File: config.mk
export PLATFORM = ihp-sg13g2
export DESIGN_NAME = tpl_sweep_ctrl_flat
export DESIGN_NICKNAME = d
export VERILOG_FILES = /design/src/rtl/tpl_test_pkg.sv /design/src/rtl/tpl_sweep_ctrl_if.sv /design/src/rtl/sync_2ff.sv /design/src/rtl/tpl_sweep_ctrl.sv /design/src/flat_wrapper.sv
export SDC_FILE = /design/constraint.sdc
export NUM_CORES = 1
export LEC_CHECK = 0
export BUFFER_PORTS_ARGS = -buffer_cell sg13g2_buf_2
export CAP_MARGIN = 5
export CORE_ASPECT_RATIO = 0.75
export CORE_UTILIZATION = 45
export CTS_BUF_LIST = sg13g2_buf_8
export DETAILED_ROUTE_END_ITERATION = 10
export PLACE_DENSITY_LB_ADDON = 0.08
export SLEW_MARGIN = 15
export SYNTH_ARGS = -nofsm -noshare
export SYNTH_HDL_FRONTEND = slang
export SYNTH_SLANG_ARGS = --single-unit
File: constraint.sdc
create_clock -name clk -period 1.6 [get_ports clk]
set_input_delay 0.08 -clock clk [delete_from_list [all_inputs] [get_ports clk]]
set_output_delay 0.08 -clock clk [all_outputs]
set_load 0.05 [all_outputs]
File: src/rtl/tpl_test_pkg.sv
// Shared types and defaults for the truth-table sweep controller and its
// wrapper interface.
package tpl_test_pkg;

    typedef enum logic [2:0] {
        ST_IDLE   = 3'd0,
        ST_SETTLE = 3'd1,
        ST_SAMPLE = 3'd2,
        ST_STORE  = 3'd3,
        ST_DONE   = 3'd4
    } tpl_state_t;

    localparam int DEF_IN_WIDTH      = 4;
    localparam int DEF_SETTLE_CYCLES = 16;
    localparam int DEF_SAMPLES       = 8;

    // One truth-table entry per possible input vector.
    function automatic int TABLE_DEPTH(input int in_width);
        return 1 << in_width;
    endfunction

endpackage

File: src/rtl/tpl_sweep_ctrl_if.sv
// Bundle between the board test controller, the CUT and the sweep sequencer.
// The master side is the sequencer; the slave side is the board/CUT.
interface tpl_sweep_ctrl_if
    import tpl_test_pkg::*;
#(
    parameter int IN_WIDTH = DEF_IN_WIDTH
);
    localparam int DEPTH = TABLE_DEPTH(IN_WIDTH);

    logic                start;
    logic                dut_out;
    logic [IN_WIDTH-1:0] dut_in;
    logic                busy;
    logic                done;
    logic [DEPTH-1:0]    truth_table;
    logic [DEPTH-1:0]    unstable;

    modport master (
        input  start,
        input  dut_out,
        output dut_in,
        output busy,
        output done,
        output truth_table,
        output unstable
    );

    modport slave (
        output start,
        output dut_out,
        input  dut_in,
        input  busy,
        input  done,
        input  truth_table,
        input  unstable
    );

endinterface

File: src/rtl/sync_2ff.sv
// Two-flop synchronizer for a single asynchronous bit, cleared by the
// synchronous reset so no stale CUT level survives a restart.
module sync_2ff (
    input  logic clk,
    input  logic reset,
    input  logic i_d,
    output logic o_q
);
    logic r_meta;
    logic r_sync;

    // Metastability stage followed by the stable output stage.
    always_ff @(posedge clk) begin
        if (reset) begin
            r_meta <= 1'b0;
            r_sync <= 1'b0;
        end else begin
            r_meta <= i_d;
            r_sync <= r_meta;
        end
    end

    assign o_q = r_sync;

endmodule

File: src/rtl/tpl_sweep_ctrl.sv
// Exhaustive characterisation sequencer: walks every CUT input vector, lets it
// settle, majority-votes the synchronized output and flags disagreeing samples.
module tpl_sweep_ctrl
    import tpl_test_pkg::*;
#(
    parameter int IN_WIDTH      = DEF_IN_WIDTH,
    parameter int SETTLE_CYCLES = DEF_SETTLE_CYCLES,
    parameter int SAMPLES       = DEF_SAMPLES
) (
    input  logic             clk,
    input  logic             reset,
    tpl_sweep_ctrl_if.master bus
);
    localparam int DEPTH   = TABLE_DEPTH(IN_WIDTH);
    localparam int ONES_W  = $clog2(SAMPLES + 1);
    localparam int CNT_MAX = (SETTLE_CYCLES > SAMPLES) ? SETTLE_CYCLES : SAMPLES;
    localparam int CNT_W   = $clog2(CNT_MAX + 1);

    localparam logic [CNT_W-1:0]    SETTLE_LAST = CNT_W'(SETTLE_CYCLES - 1);
    localparam logic [CNT_W-1:0]    SAMPLE_LAST = CNT_W'(SAMPLES - 1);
    localparam logic [ONES_W-1:0]   ONES_ALL    = ONES_W'(SAMPLES);
    localparam logic [ONES_W:0]     SAMPLES_EXT = (ONES_W + 1)'(SAMPLES);
    localparam logic [IN_WIDTH-1:0] VEC_LAST    = IN_WIDTH'(DEPTH - 1);

    tpl_state_t          r_state;
    logic [CNT_W-1:0]    r_cnt;
    logic [ONES_W-1:0]   r_ones;
    logic [IN_WIDTH-1:0] r_vec;
    logic [IN_WIDTH-1:0] r_dut_in;
    logic                r_busy;
    logic                r_done;
    logic [DEPTH-1:0]    r_tt;
    logic [DEPTH-1:0]    r_uns;

    tpl_state_t          w_state;
    logic [CNT_W-1:0]    w_cnt;
    logic [ONES_W-1:0]   w_ones;
    logic [IN_WIDTH-1:0] w_vec;
    logic [IN_WIDTH-1:0] w_dut_in;
    logic                w_busy;
    logic                w_done;
    logic [DEPTH-1:0]    w_tt;
    logic [DEPTH-1:0]    w_uns;
    logic                w_sync;
    logic [ONES_W:0]     w_twice;
    logic                w_majority;
    logic                w_mixed;

    sync_2ff u_sync (
        .clk   (clk),
        .reset (reset),
        .i_d   (bus.dut_out),
        .o_q   (w_sync)
    );

    // Strict majority: a tie (exactly half ones) resolves to 0.
    assign w_twice    = {r_ones, 1'b0};
    assign w_majority = (w_twice > SAMPLES_EXT);
    assign w_mixed    = (r_ones != {ONES_W{1'b0}}) && (r_ones != ONES_ALL);

    // Next-state and next-register values for the sweep FSM.
    always_comb begin
        w_state  = r_state;
        w_cnt    = r_cnt;
        w_ones   = r_ones;
        w_vec    = r_vec;
        w_dut_in = r_dut_in;
        w_tt     = r_tt;
        w_uns    = r_uns;

        case (r_state)
            ST_IDLE: begin
                if (bus.start) begin
                    w_state  = ST_SETTLE;
                    w_cnt    = {CNT_W{1'b0}};
                    w_vec    = {IN_WIDTH{1'b0}};
                    w_dut_in = {IN_WIDTH{1'b0}};
                    w_tt     = {DEPTH{1'b0}};
                    w_uns    = {DEPTH{1'b0}};
                end else begin
                    w_state = ST_IDLE;
                end
            end
            ST_SETTLE: begin
                if (r_cnt == SETTLE_LAST) begin
                    w_state = ST_SAMPLE;
                    w_cnt   = {CNT_W{1'b0}};
                    w_ones  = {ONES_W{1'b0}};
                end else begin
                    w_cnt = r_cnt + CNT_W'(1'b1);
                end
            end
            ST_SAMPLE: begin
                // At most SAMPLES increments, so the counter cannot wrap.
                w_ones = r_ones + ONES_W'(w_sync);
                if (r_cnt == SAMPLE_LAST) begin
                    w_state = ST_STORE;
                    w_cnt   = {CNT_W{1'b0}};
                end else begin
                    w_cnt = r_cnt + CNT_W'(1'b1);
                end
            end
            ST_STORE: begin
                w_tt[r_vec]  = w_majority;
                w_uns[r_vec] = w_mixed;
                if (r_vec == VEC_LAST) begin
                    w_state  = ST_DONE;
                    w_dut_in = {IN_WIDTH{1'b0}};
                end else begin
                    w_state  = ST_SETTLE;
                    w_vec    = r_vec + IN_WIDTH'(1'b1);
                    w_dut_in = r_vec + IN_WIDTH'(1'b1);
                end
            end
            ST_DONE: begin
                w_state  = ST_IDLE;
                w_dut_in = {IN_WIDTH{1'b0}};
            end
            default: begin
                w_state = ST_IDLE;
            end
        endcase

        w_busy = (w_state == ST_SETTLE) || (w_state == ST_SAMPLE) || (w_state == ST_STORE);
        w_done = (w_state == ST_DONE);
    end

    // State and datapath registers; outputs are registered copies of next state.
    always_ff @(posedge clk) begin
        if (reset) begin
            r_state  <= ST_IDLE;
            r_cnt    <= {CNT_W{1'b0}};
            r_ones   <= {ONES_W{1'b0}};
            r_vec    <= {IN_WIDTH{1'b0}};
            r_dut_in <= {IN_WIDTH{1'b0}};
            r_busy   <= 1'b0;
            r_done   <= 1'b0;
            r_tt     <= {DEPTH{1'b0}};
            r_uns    <= {DEPTH{1'b0}};
        end else begin
            r_state  <= w_state;
            r_cnt    <= w_cnt;
            r_ones   <= w_ones;
            r_vec    <= w_vec;
            r_dut_in <= w_dut_in;
            r_busy   <= w_busy;
            r_done   <= w_done;
            r_tt     <= w_tt;
            r_uns    <= w_uns;
        end
    end

    assign bus.dut_in      = r_dut_in;
    assign bus.busy        = r_busy;
    assign bus.done        = r_done;
    assign bus.truth_table = r_tt;
    assign bus.unstable    = r_uns;

endmodule

File: src/flat_wrapper.sv
// flat-port wrapper written by rule: the top's interface ports become plain ports
module tpl_sweep_ctrl_flat import tpl_test_pkg::*;
#(
    parameter int IN_WIDTH      = DEF_IN_WIDTH,
    parameter int SETTLE_CYCLES = DEF_SETTLE_CYCLES,
    parameter int SAMPLES       = DEF_SAMPLES
)
  (clk, reset, bus_start, bus_dut_out, bus_dut_in, bus_busy, bus_done, bus_truth_table, bus_unstable);
  tpl_sweep_ctrl_if #(.IN_WIDTH(IN_WIDTH)) bus_i ();
  input  logic clk;
  input  logic reset;
  input wire logic [$bits(bus_i.start)-1:0] bus_start;
  input wire logic [$bits(bus_i.dut_out)-1:0] bus_dut_out;
  output wire logic [$bits(bus_i.dut_in)-1:0] bus_dut_in;
  output wire logic [$bits(bus_i.busy)-1:0] bus_busy;
  output wire logic [$bits(bus_i.done)-1:0] bus_done;
  output wire logic [$bits(bus_i.truth_table)-1:0] bus_truth_table;
  output wire logic [$bits(bus_i.unstable)-1:0] bus_unstable;
  assign bus_i.start = bus_start;
  assign bus_i.dut_out = bus_dut_out;
  assign bus_dut_in = bus_i.dut_in;
  assign bus_busy = bus_i.busy;
  assign bus_done = bus_i.done;
  assign bus_truth_table = bus_i.truth_table;
  assign bus_unstable = bus_i.unstable;
  tpl_sweep_ctrl #(.IN_WIDTH(IN_WIDTH), .SETTLE_CYCLES(SETTLE_CYCLES), .SAMPLES(SAMPLES)) u_core (.clk(clk), .reset(reset), .bus(bus_i));
endmodule
File: ihp-sg13g2_excerpts/config.mk
# Excerpt of ihp-sg13g2/config.mk
# The design's config.mk overrides what is set with ?=.
export DONT_USE_CELLS += \
sg13g2_lgcp_1 \
sg13g2_sighold \
sg13g2_slgcp_1 \
sg13g2_dfrbp_2
export IO_PLACER_V ?= Metal2
export IO_PLACER_H ?= Metal3
export CORE_MARGIN ?= 17.5
export PLACE_DENSITY ?= 0.65
export MIN_ROUTING_LAYER    ?= Metal2
export MAX_ROUTING_LAYER    ?= Metal5
File: ihp-sg13g2_excerpts/tech.lef
# Excerpt of ihp-sg13g2/lef/sg13g2_tech.lef
LAYER Metal1
  TYPE ROUTING ;
  DIRECTION HORIZONTAL ;
  PITCH 0.42 ;
  WIDTH 0.16 ;
END Metal1
LAYER Metal2
  TYPE ROUTING ;
  DIRECTION VERTICAL ;
  PITCH 0.48 ;
  WIDTH 0.20 ;
END Metal2
LAYER Metal3
  TYPE ROUTING ;
  DIRECTION HORIZONTAL ;
  PITCH 0.42 ;
  WIDTH 0.20 ;
END Metal3
LAYER Metal4
  TYPE ROUTING ;
  DIRECTION VERTICAL ;
  PITCH 0.48 ;
  WIDTH 0.20 ;
END Metal4
LAYER Metal5
  TYPE ROUTING ;
  DIRECTION HORIZONTAL ;
  PITCH 0.42 ;
  WIDTH 0.20 ;
END Metal5
# Excerpt of ihp-sg13g2/lef/sg13g2_stdcell.lef
SITE CoreSite
  CLASS CORE ;
  SIZE 0.48 BY 3.78 ;
END CoreSite
File: ihp-sg13g2_excerpts/setRC.tcl
# Excerpt of ihp-sg13g2/setRC.tcl
# kohm/um and pF/um, for estimates until the routed wires are extracted.
set_layer_rc -layer Metal2 -resistance 2.53519E-03 -capacitance 1.69121E-04
set_layer_rc -layer Metal3 -resistance 1.54329E-03 -capacitance 1.82832E-04
set_layer_rc -layer Metal4 -resistance 6.31424E-04 -capacitance 1.66454E-04
set_layer_rc -layer Metal5 -resistance 6.84051E-04 -capacitance 8.57431E-05
set_wire_rc -signal -resistance 2.07259E-03 -capacitance 1.73072E-04
set_wire_rc -clock -resistance 2.48603E-03 -capacitance 1.44812E-04
File: ihp-sg13g2_excerpts/cells.lib
/* Parts of the Liberty data used for synthesis and timing (excerpt, values as in the source). It
   holds, for a selection of cell families, the type with the most instances after synthesis of run
   1. Some cells of the worst setup path after synthesis of run 1 are included. Delay tables are
   given for some arcs of that path, cut to the rows and columns near its slews and loads. Of an
   arc's conditions, only those that set its delay on the path are kept. Other cells, attributes and
   tables are omitted. */
/* ihp-sg13g2/lib/sg13g2_stdcell_typ_1p20V_25C.lib */
library (sg13g2_stdcell_typ_1p20V_25C) {
  delay_model : table_lookup;
  capacitive_load_unit (1,pf);
  leakage_power_unit : "1pW";
  time_unit : "1ns";
  voltage_unit : "1V";
  nom_temperature : 25;
  nom_voltage : 1.2;
  operating_conditions (sg13g2_stdcell_typ_1p20V_25C) {
    process : 1;
    temperature : 25;
    voltage : 1.2;
  }
  lu_table_template (TIMING_DELAY_7x7ds1) {
    variable_1 : input_net_transition;
    variable_2 : total_output_net_capacitance;
  }
  cell (sg13g2_a21oi_1) {
    area : 9.072;
    cell_leakage_power : 114.477;
    pin (Y) {
      direction : "output";
      function : "!((A1*A2)+B1)";
      max_capacitance : 0.3;
    }
    pin (A1) {
      direction : "input";
      capacitance : 0.00301392;
    }
    pin (A2) {
      direction : "input";
      capacitance : 0.00304949;
    }
    pin (B1) {
      direction : "input";
      capacitance : 0.00287829;
    }
  }
  cell (sg13g2_buf_2) {
    area : 9.072;
    pin (X) {
      direction : "output";
      function : "A";
      max_capacitance : 0.6;
      timing () {
        related_pin : "A";
        timing_sense : positive_unate;
        timing_type : combinational;
        cell_fall (TIMING_DELAY_7x7ds1) {
          index_1 ("0.0186, 0.0966, 0.174, 0.3294");
          index_2 ("0.001, 0.0468");
          values ( \
            "0.0610477, 0.122568", \
            "0.0973287, 0.160149", \
            "0.121182, 0.185907", \
            "0.154834, 0.224317" \
          );
        }
      }
    }
    pin (A) {
      direction : "input";
      capacitance : 0.00261926;
    }
  }
  cell (sg13g2_dfrbpq_1) {
    area : 48.9888;
    cell_leakage_power : 510.516;
    pin (Q) {
      direction : "output";
      function : "IQ";
      max_capacitance : 0.3;
      timing () {
        related_pin : "CLK";
        timing_sense : non_unate;
        timing_type : rising_edge;
        cell_fall (TIMING_DELAY_7x7ds1) {
          index_1 ("0.0186, 0.0966");
          index_2 ("0.039, 0.0648");
          values ( \
            "0.243731, 0.300859", \
            "0.281603, 0.338701" \
          );
        }
      }
    }
    pin (CLK) {
      direction : "input";
      capacitance : 0.00276968;
    }
    pin (D) {
      direction : "input";
      capacitance : 0.00141962;
    }
    pin (RESET_B) {
      direction : "input";
      capacitance : 0.00508666;
    }
    ff (IQ,IQN) {
      clear : "RESET_B'";
      clocked_on : "CLK";
      next_state : "D";
    }
  }
  cell (sg13g2_mux2_1) {
    area : 18.144;
    pin (X) {
      direction : "output";
      function : "(!S*A0)+(S*A1)";
      max_capacitance : 0.3;
      timing () {
        related_pin : "S";
        timing_sense : negative_unate;
        timing_type : combinational;
        when : "(A0 * !A1)";
        cell_fall (TIMING_DELAY_7x7ds1) {
          index_1 ("0.0966, 0.174, 0.3294");
          index_2 ("0.001, 0.0234");
          values ( \
            "0.171992, 0.237997", \
            "0.193266, 0.259153", \
            "0.223782, 0.289763" \
          );
        }
      }
    }
    pin (A0) {
      direction : "input";
      capacitance : 0.00278055;
    }
    pin (A1) {
      direction : "input";
      capacitance : 0.00288461;
    }
    pin (S) {
      direction : "input";
      capacitance : 0.00505031;
    }
  }
  cell (sg13g2_nand2b_1) {
    area : 9.072;
    cell_leakage_power : 128.618;
    pin (Y) {
      direction : "output";
      function : "!(!A_N*B)";
      max_capacitance : 0.3;
    }
    pin (A_N) {
      direction : "input";
      capacitance : 0.00224218;
    }
    pin (B) {
      direction : "input";
      capacitance : 0.00302537;
    }
  }
  cell (sg13g2_nand3b_1) {
    area : 12.7008;
    pin (Y) {
      direction : "output";
      function : "!(!A_N*B*C)";
      max_capacitance : 0.3;
      timing () {
        related_pin : "A_N";
        timing_sense : positive_unate;
        timing_type : combinational;
        cell_fall (TIMING_DELAY_7x7ds1) {
          index_1 ("0.0966, 0.174, 0.3294");
          index_2 ("0.001, 0.0234, 0.039");
          values ( \
            "0.107709, 0.245637, 0.339225", \
            "0.127132, 0.265134, 0.35891", \
            "0.155041, 0.292877, 0.386609" \
          );
        }
      }
    }
    pin (A_N) {
      direction : "input";
      capacitance : 0.00222256;
    }
    pin (B) {
      direction : "input";
      capacitance : 0.00297309;
    }
    pin (C) {
      direction : "input";
      capacitance : 0.00298984;
    }
  }
  cell (sg13g2_nor2_1) {
    area : 7.2576;
    pin (Y) {
      direction : "output";
      function : "!(A+B)";
      max_capacitance : 0.3;
      timing () {
        related_pin : "A";
        timing_sense : negative_unate;
        timing_type : combinational;
        cell_rise (TIMING_DELAY_7x7ds1) {
          index_1 ("0.0186, 0.0966, 0.174");
          index_2 ("0.001, 0.0234, 0.039");
          values ( \
            "0.0419479, 0.172917, 0.262696", \
            "0.0656106, 0.20404, 0.294121", \
            "0.078468, 0.231196, 0.322426" \
          );
        }
      }
      timing () {
        related_pin : "B";
        timing_sense : negative_unate;
        timing_type : combinational;
        cell_rise (TIMING_DELAY_7x7ds1) {
          index_1 ("0.0186, 0.0966");
          index_2 ("0.001, 0.0234");
          values ( \
            "0.0354437, 0.167884", \
            "0.0583183, 0.203188" \
          );
        }
      }
    }
    pin (A) {
      direction : "input";
      capacitance : 0.00304068;
    }
    pin (B) {
      direction : "input";
      capacitance : 0.00291906;
    }
  }
}
# Cells and area after synthesis of run 1, for the excerpt's cell types
[synth_cells_by_type] lib_cell="dfrbpq_1" count=55 total_area_um2=2694.4
[synth_cells_by_type] lib_cell="a21oi_1" count=44 total_area_um2=399.2
[synth_cells_by_type] lib_cell="nand2b_1" count=33 total_area_um2=299.4
[synth_cells_by_type] lib_cell="nand3b_1" count=26 total_area_um2=330.2
[synth_cells_by_type] lib_cell="nor2_1" count=18 total_area_um2=130.6
[synth_cells_by_type] lib_cell="mux2_1" count=5 total_area_um2=90.7
[synth_cells_by_type] lib_cell="buf_2" count=4 total_area_um2=36.3
[synth_cells_by_type] lib_cell="types not in the excerpt (23)" count=123 total_area_um2=1215.4
[synth_cells_by_type] lib_cell="all cells" count=308 total_area_um2=5196.2

# Worst setup path after synthesis of run 1, arc by arc
# No wires, ideal clock.
[synth_path_start] path_type="register to register" launch_clock_arrival_ns=0.0000
[synth_path_arcs] lib_cell="dfrbpq_1" arc="CLK->Q" edge_in_out="rise->fall" input_slew_ns=0.0000 output_load_pF=0.0602 cell_delay_ns=0.2816 t_out_ns=0.2816
[synth_path_arcs] lib_cell="nand3b_1" arc="A_N->Y" edge_in_out="fall->fall" input_slew_ns=0.1882 output_load_pF=0.0083 cell_delay_ns=0.1748 t_out_ns=0.4564
[synth_path_arcs] lib_cell="buf_2" arc="A->X" edge_in_out="fall->fall" input_slew_ns=0.1026 output_load_pF=0.0405 cell_delay_ns=0.1535 t_out_ns=0.6099
[synth_path_arcs] lib_cell="nor2_1" arc="A->Y" edge_in_out="fall->rise" input_slew_ns=0.0740 output_load_pF=0.0105 cell_delay_ns=0.1165 t_out_ns=0.7264
[synth_path_arcs] lib_cell="mux2_1" arc="S->X" edge_in_out="rise->fall" input_slew_ns=0.1206 output_load_pF=0.0028 cell_delay_ns=0.1840 t_out_ns=0.9104
[synth_path_arcs] lib_cell="nor2_1" arc="B->Y" edge_in_out="fall->rise" input_slew_ns=0.0357 output_load_pF=0.0014 cell_delay_ns=0.0429 t_out_ns=0.9534
[synth_capture] t_arrival_ns=0.9534 required_time_ns=1.4778 setup_slack_ns=0.5244

==> flow_metrics.tcl, run 1 <==
set metrics [dict create \
    cts_buffer_depth 2 \
    cts_max_level 3 \
    maxCapViolations 0 \
    antenna_cells 0 \
    avgSynthCellArea_um2 16.9 \
    antenna_left 0 \
    path_clk_slew_ns 0.03 \
    path_max_fanout 8 \
    routed-wl-metal3_um 4680 \
    arrival_ns 1.29 \
    well_tap_count 0 \
    critPathCaptureType "register" \
    start_util_pct 46.4 \
    multiInputGateArea_um2 2320 \
    slew_headroom_pct 89.0 \
    track_usage_pct 6.47 \
    ys_top_cells_by_count "dfrbpq_1, a21oi_1, nand2b_1" \
    core_um2 11200 \
    setup_tns_ns 0 \
    cts_setup_buffers 0 \
    cts-root-buf "buf_8" \
    placed_cell_area_um2 6000 \
    area_growth_syn_to_layout_pct 19.7 \
    wl_metal4_um 76 \
    die_h_um 128 \
    cp_top_family "simple AND/OR/NAND/NOR gates" \
    max_stage_delay_ns 0.23 \
    vias 2306 \
    syn_inst 308 \
    power_density_nw_per_um2 434 \
    tightest_slew_ns 0.276 \
    fp.dieW_um 159 \
    n_fill_cell 645 \
    yosys.area.top_type "dfrbpq_1" \
    finalCriticalPeriod_ns 1.24 \
    start_kind "register" \
    numCtsBuffers 9 \
    critical_path.cell_chain "nor2_1 > nand2_1 > buf_1 > buf_1 > nand3b_1 > a21oi_1" \
    vias_per_cell 5.48 \
    port_buffers 41 \
    globalRoutemetal4Util_pct 0 \
    final_nets 426 \
    slew_violations 0 \
    grt_busiest_layer "Metal2" \
    final.period_utilization_pct 77.6 \
    synth_top_area_share_pct 51.9 \
    ys_warn_count 1 \
    drc_errors 0 \
    ir_drop_mv 5.09 \
    overflow 0 \
    drt-metal2-wl_um 4790 \
    routed_wl_um 9550 \
    ios 42 \
    grt_start_max_net_pins 9 \
    fmax_mhz 805 \
    yosysMostFrequentCell "dfrbpq_1" \
    hold_violations 0 \
    hp-class "input pin to register" \
    ctsHoldBuffers 0 \
    grt_pass1_vias 2458 \
    drv_fanout 0 \
    cts-resized-gates 0 \
    skew_ns 0.00290 \
    synth_cell_types 30 \
    seqCellArea_um2 2690 \
    use_metal3_pct 11.4 \
    fin_area_um2 6220 \
    critPathRequiredTime_ns 1.65 \
    grt_pass1_wl_um 15200 \
    worstPathBufferInverterCount 2 \
    power_leakage_nw 332 \
    drt_first_pass_iters 4 \
    antenna_found_initial 0 \
    rows 24 \
    cp_common_cell "buf_1" \
    cts_tree "built" \
    routedWlPerCell_um 22.7 \
    ys.flop_type "dfrbpq_1" \
    rsz0062_at_grt "no" \
    ys_seq_area_share_pct 51.9 \
    dp_hpwl_um 7530 \
    crit_slowest_cell "nand2_1" \
    synth_area_leaders "dfrbpq_1, a21oi_1, nand3b_1, nand2b_1, nor3_2" \
    critical_path_class "register to register" \
    synth_seq_cells 55 \
    finalSetupViolCount 0 \
    clock-sinks 55 \
    drive_above_1_share_pct 14.5 \
    clock_latency_ns 0.17 \
    status "finished, final reports clean" \
    rrSetupSlack_ns 0.36 \
    use_metal2_pct 15.0 \
    die-area_um2 20400 \
    place.gp.congestion 0.473 \
    drt-initial-drc-count 83 \
    syn_area_um2 5200 \
]
[routing by layer]
layer | share of wire, % | vias up
Metal1 | - | 1296
Metal2 | 50 | 989
Metal3 | 49 | 21
Metal4 | 0.80 | 0
Metal5 | 0 | -
[power breakdown]
group	switching, mW	internal, mW
combinational	0.0655	0.0238
clock	0.318	0.416
sequential	0.00432	1.87
[worst reg2reg max path, delay by kind of cell (launching register included)]
kind / cells / stage delay [ns]
buf+inv: 2 / 0.33
flops: 1 / 0.19
compound gates: 1 / 0.07
simple gates: 3 / 0.53
[layout make-up]
cell class / count / area share [%]
Timing Repair Buffer: 66 / 8.89
Inverter: 7 / 0.612
Clock inverter: 1 / 0.0875
Sequential cell: 55 / 43.3
Multi-Input combinational cell: 228 / 37.3
Tie cell: 55 / 6.42
Clock buffer: 9 / 3.41
[final timing paths]
check | from | cells past startpoint | endpoint
min reg2reg | u_core.u_sync.r_meta$_SDFF_PP0_ | 1 | u_core.u_sync.o_q$_SDFF_PP0_
max reg2reg | u_core.r_state[1]$_SDFF_PP0_ | 6 | u_core.bus.truth_table[4]$_SDFFE_PP0P_
min | bus_dut_out | 2 | u_core.u_sync.r_meta$_SDFF_PP0_
max | u_core.r_state[1]$_SDFF_PP0_ | 6 | u_core.bus.truth_table[4]$_SDFFE_PP0P_
[cell usage in the layout, fill, tap and decap left out, drive strengths merged]
cell type  count
a21o           2
a21oi         44
a221oi         1
a22oi          6
and2           5
and3           3
and4           2
buf           75
dfrbpq        55
inv            8
mux2           5
nand2         14
nand2b        33
nand3         12
nand3b        26
nand4          3
nor2          18
nor2b          5
nor3          18
nor4           1
o21ai         16
or2            5
or3            5
or4            1
tiehi         55
xnor2          3
[per-stage QoR]
stage / utilization, % / instances / setup WS, ns / power, mW / hold WS [ns]
2_1_floorplan: - / 362 / 0.524 / 1.95 / 0.170
3_3_place_gp: 53.6 / 411 / 0.378 / 1.98 / 0.233
3_5_place_dp: 53.6 / 411 / 0.390 / 1.98 / 0.234
4_1_cts: 55.6 / 421 / 0.387 / 2.72 / 0.0451
5_1_grt: 55.6 / 421 / 0.266 / 2.78 / 0.0408
6_report: 55.6 / 421 / 0.358 / 2.70 / 0.0562
[cell families (layout without fill, tap and decap cells)]
kind of cell,count (synthesis),in the layout,synth area share (%)
simple gates,151,151,29.5
compound gates,69,69,12.5
flops,55,55,51.9
buf+inv,24,83,3.39
mux,5,5,1.75
xor+xnor,3,3,0.838
other cells,1,55,0.140
[flip-flops by register name (all words and copies together), names as in the netlist]
name,cells
u_core.r_ones,4
u_core.bus.busy,1
u_core.r_state,3
u_core.u_sync.r_meta,1
u_core.u_sync.o_q,1
u_core.r_cnt,5
u_core.bus.unstable,16
u_core.r_vec,4
u_core.bus.dut_in,4
u_core.bus.truth_table,16
Power figures use the tool's default switching activity.
==> run 2, diff against run 1 <==
==> constraint.sdc (replaced) <==
create_clock -name clk -period 1.2 [get_ports clk]
set_input_delay 0.06 -clock clk [delete_from_list [all_inputs] [get_ports clk]]
set_output_delay 0.06 -clock clk [all_outputs]
set_load 0.05 [all_outputs]
==> run 2 against run 1 <==
- clock skew about the same
- via count up 7.3%
- wire length down 0.36%
- sequential power increased by 34%
- power up 34%
- count of clock-buffer cells in the layout unchanged
- utilization is 0.65 points higher
- die area did not move
- largest power group unchanged
- highest routed layer unchanged
==> flow_metrics.tcl, run 2 (same netlist as run 1, synthesis figures left out) <==
set metrics [dict create \
    drc_errors 0 \
    ios 42 \
    crit_slowest_cell "nor3_1" \
    well_tap_count 0 \
    drt-initial-drc-count 86 \
    cp_top_family "simple AND/OR/NAND/NOR gates" \
    rrSetupSlack_ns 0.09 \
    critPathCaptureType "register" \
    rr_worst_depth 6 \
    vias 2475 \
    cp_common_cell "nand3b_1" \
    cts_max_level 3 \
    finalCriticalPeriod_ns 1.11 \
    cts-resized-gates 0 \
    grt_start_max_net_pins 9 \
    whs_endpoint "u_core.u_sync.r_meta$_SDFF_PP0_" \
    drv_fanout 0 \
    core_um2 11200 \
    routedWlPerCell_um 22.3 \
    topRoutingLayerUsed "Metal4" \
    critical_path_class "register to register" \
    tightest_slew_ns 0.252 \
    maxCapViolations 0 \
    antenna_cells 0 \
    fin_total_pwr_mw 3.62 \
    antenna_found_initial 0 \
    critical_path.cell_chain "nand3b_1 > buf_1 > buf_2 > nor3_1 > nand3b_1 > a21oi_1" \
    die-area_um2 20400 \
    grt_pass1_vias 2599 \
    r2r-start "u_core.r_state[0]$_SDFF_PP0_" \
    max_stage_delay_ns 0.24 \
    final_nets 432 \
    power_density_nw_per_um2 575 \
    ir_drop_mv 6.29 \
    finalSetupViolCount 0 \
    power_leakage_nw 331 \
    worstPathBufferInverterCount 2 \
    cts_buffer_depth 2 \
    routed-wl-metal3_um 4760 \
    grt_pass1_wl_um 15400 \
    slew_violations 0 \
    hold_depth 2 \
    hold_violations 0 \
    status "finished, final reports clean" \
    final_cell_mix "dfrbpq_1, tiehi, buf_2" \
    start_util_pct 46.4 \
    start_kind "register" \
    fmax_mhz 899 \
    arrival_ns 1.17 \
    rows 24 \
    drt_first_pass_iters 4 \
    antenna_left 0 \
    path_clk_slew_ns 0.03 \
    area_growth_syn_to_layout_pct 21.1 \
    setup_tns_ns 0 \
    clock-sinks 55 \
    slew_headroom_pct 90.0 \
    crit-reg2reg-capture "u_core.bus.truth_table[14]$_SDFFE_PP0P_" \
    routed_wl_um 9510 \
    numCtsBuffers 9 \
    n_fill_cell 636 \
    min_from "bus_dut_out" \
    fp.dieW_um 159 \
    clock_latency_ns 0.17 \
    vias_per_cell 5.80 \
    rsz0062_at_grt "no" \
    hp-class "input pin to register" \
    die_h_um 128 \
    drive_above_1_share_pct 16.2 \
    final.period_utilization_pct 92.7 \
    cts_tree "built" \
    path_max_fanout 8 \
    port_buffers 41 \
    dp_hpwl_um 7400 \
    overflow 0 \
    wl_metal4_um 105 \
    drt-metal2-wl_um 4650 \
    cts-root-buf "buf_8" \
    place.gp.congestion 0.472 \
    track_usage_pct 6.54 \
    startpoint "u_core.r_state[0]$_SDFF_PP0_" \
    skew_ns 0.00292 \
    critPathRequiredTime_ns 1.25 \
]
[run 2: cell types whose count changed in the layout (fill, tap and decap cells not counted), sizes merged]
cell,previous run,this run
buf,75,81
[run 2: stage by stage]
step | instances | util [%] | worst slack [ns] | hold slack [ns] | area [µm²]
6_report | 427 | 56.2 | 0.0877 | 0.0320 | 6290
5_1_grt | 427 | 56.2 | 0.00228 | 0.0174 | 6290
4_1_cts | 426 | 56.2 | 0.0868 | 0.0208 | 6290
3_5_place_dp | 416 | 54.2 | 0.101 | 0.213 | 6070
3_3_place_gp | 416 | 54.2 | 0.136 | 0.212 | 6070
2_1_floorplan | 362 | - | 0.124 | 0.150 | 5590
[run 2: per-layer routing]
layer,vias up,track usage [%]
Metal1,1315,-
Metal2,1126,14.7
Metal3,34,11.8
Metal4,0,0
Metal5,-,0
[run 2: worst max path at each step]
stage,depth (start not counted),endpoint,slack [ns]
final,6,u_core.bus.truth_table[14]$_SDFFE_PP0P_,0.09
after global routing,6,u_core.bus.unstable[14]$_SDFFE_PP0P_,0.002
after CTS,6,u_core.bus.truth_table[14]$_SDFFE_PP0P_,0.09
after detailed placement,6,u_core.bus.truth_table[14]$_SDFFE_PP0P_,0.10
after global placement,5,u_core.bus.unstable[2]$_SDFFE_PP0P_,0.14
after floorplan,5,u_core.bus.unstable[15]$_SDFFE_PP0P_,0.12
[run 2: final cells by class]
cell class / count / area (µm²) / share of cell area [%]
clock buffer: 9 / 212 / 3.37
timing repair buffer: 72 / 626 / 9.95
sequential: 55 / 2690 / 42.8
inverter: 7 / 38.1 / 0.605
multi-input combinational: 228 / 2320 / 36.8
clock inverter: 1 / 5.44 / 0.0865
tie: 55 / 399 / 6.34
[run 2: what timing repair did]
item	4_1_cts	5_1_grt
hold buffers	0	0
endpoints found under the setup margin	0	1
endpoints found under the hold margin	0	0
setup buffers	0	1
[run 2: where the power goes]
group | switching (mW) | internal [mW]
logic | 0.0870 | 0.0360
registers | 0.00575 | 2.49
clock network | 0.441 | 0.555
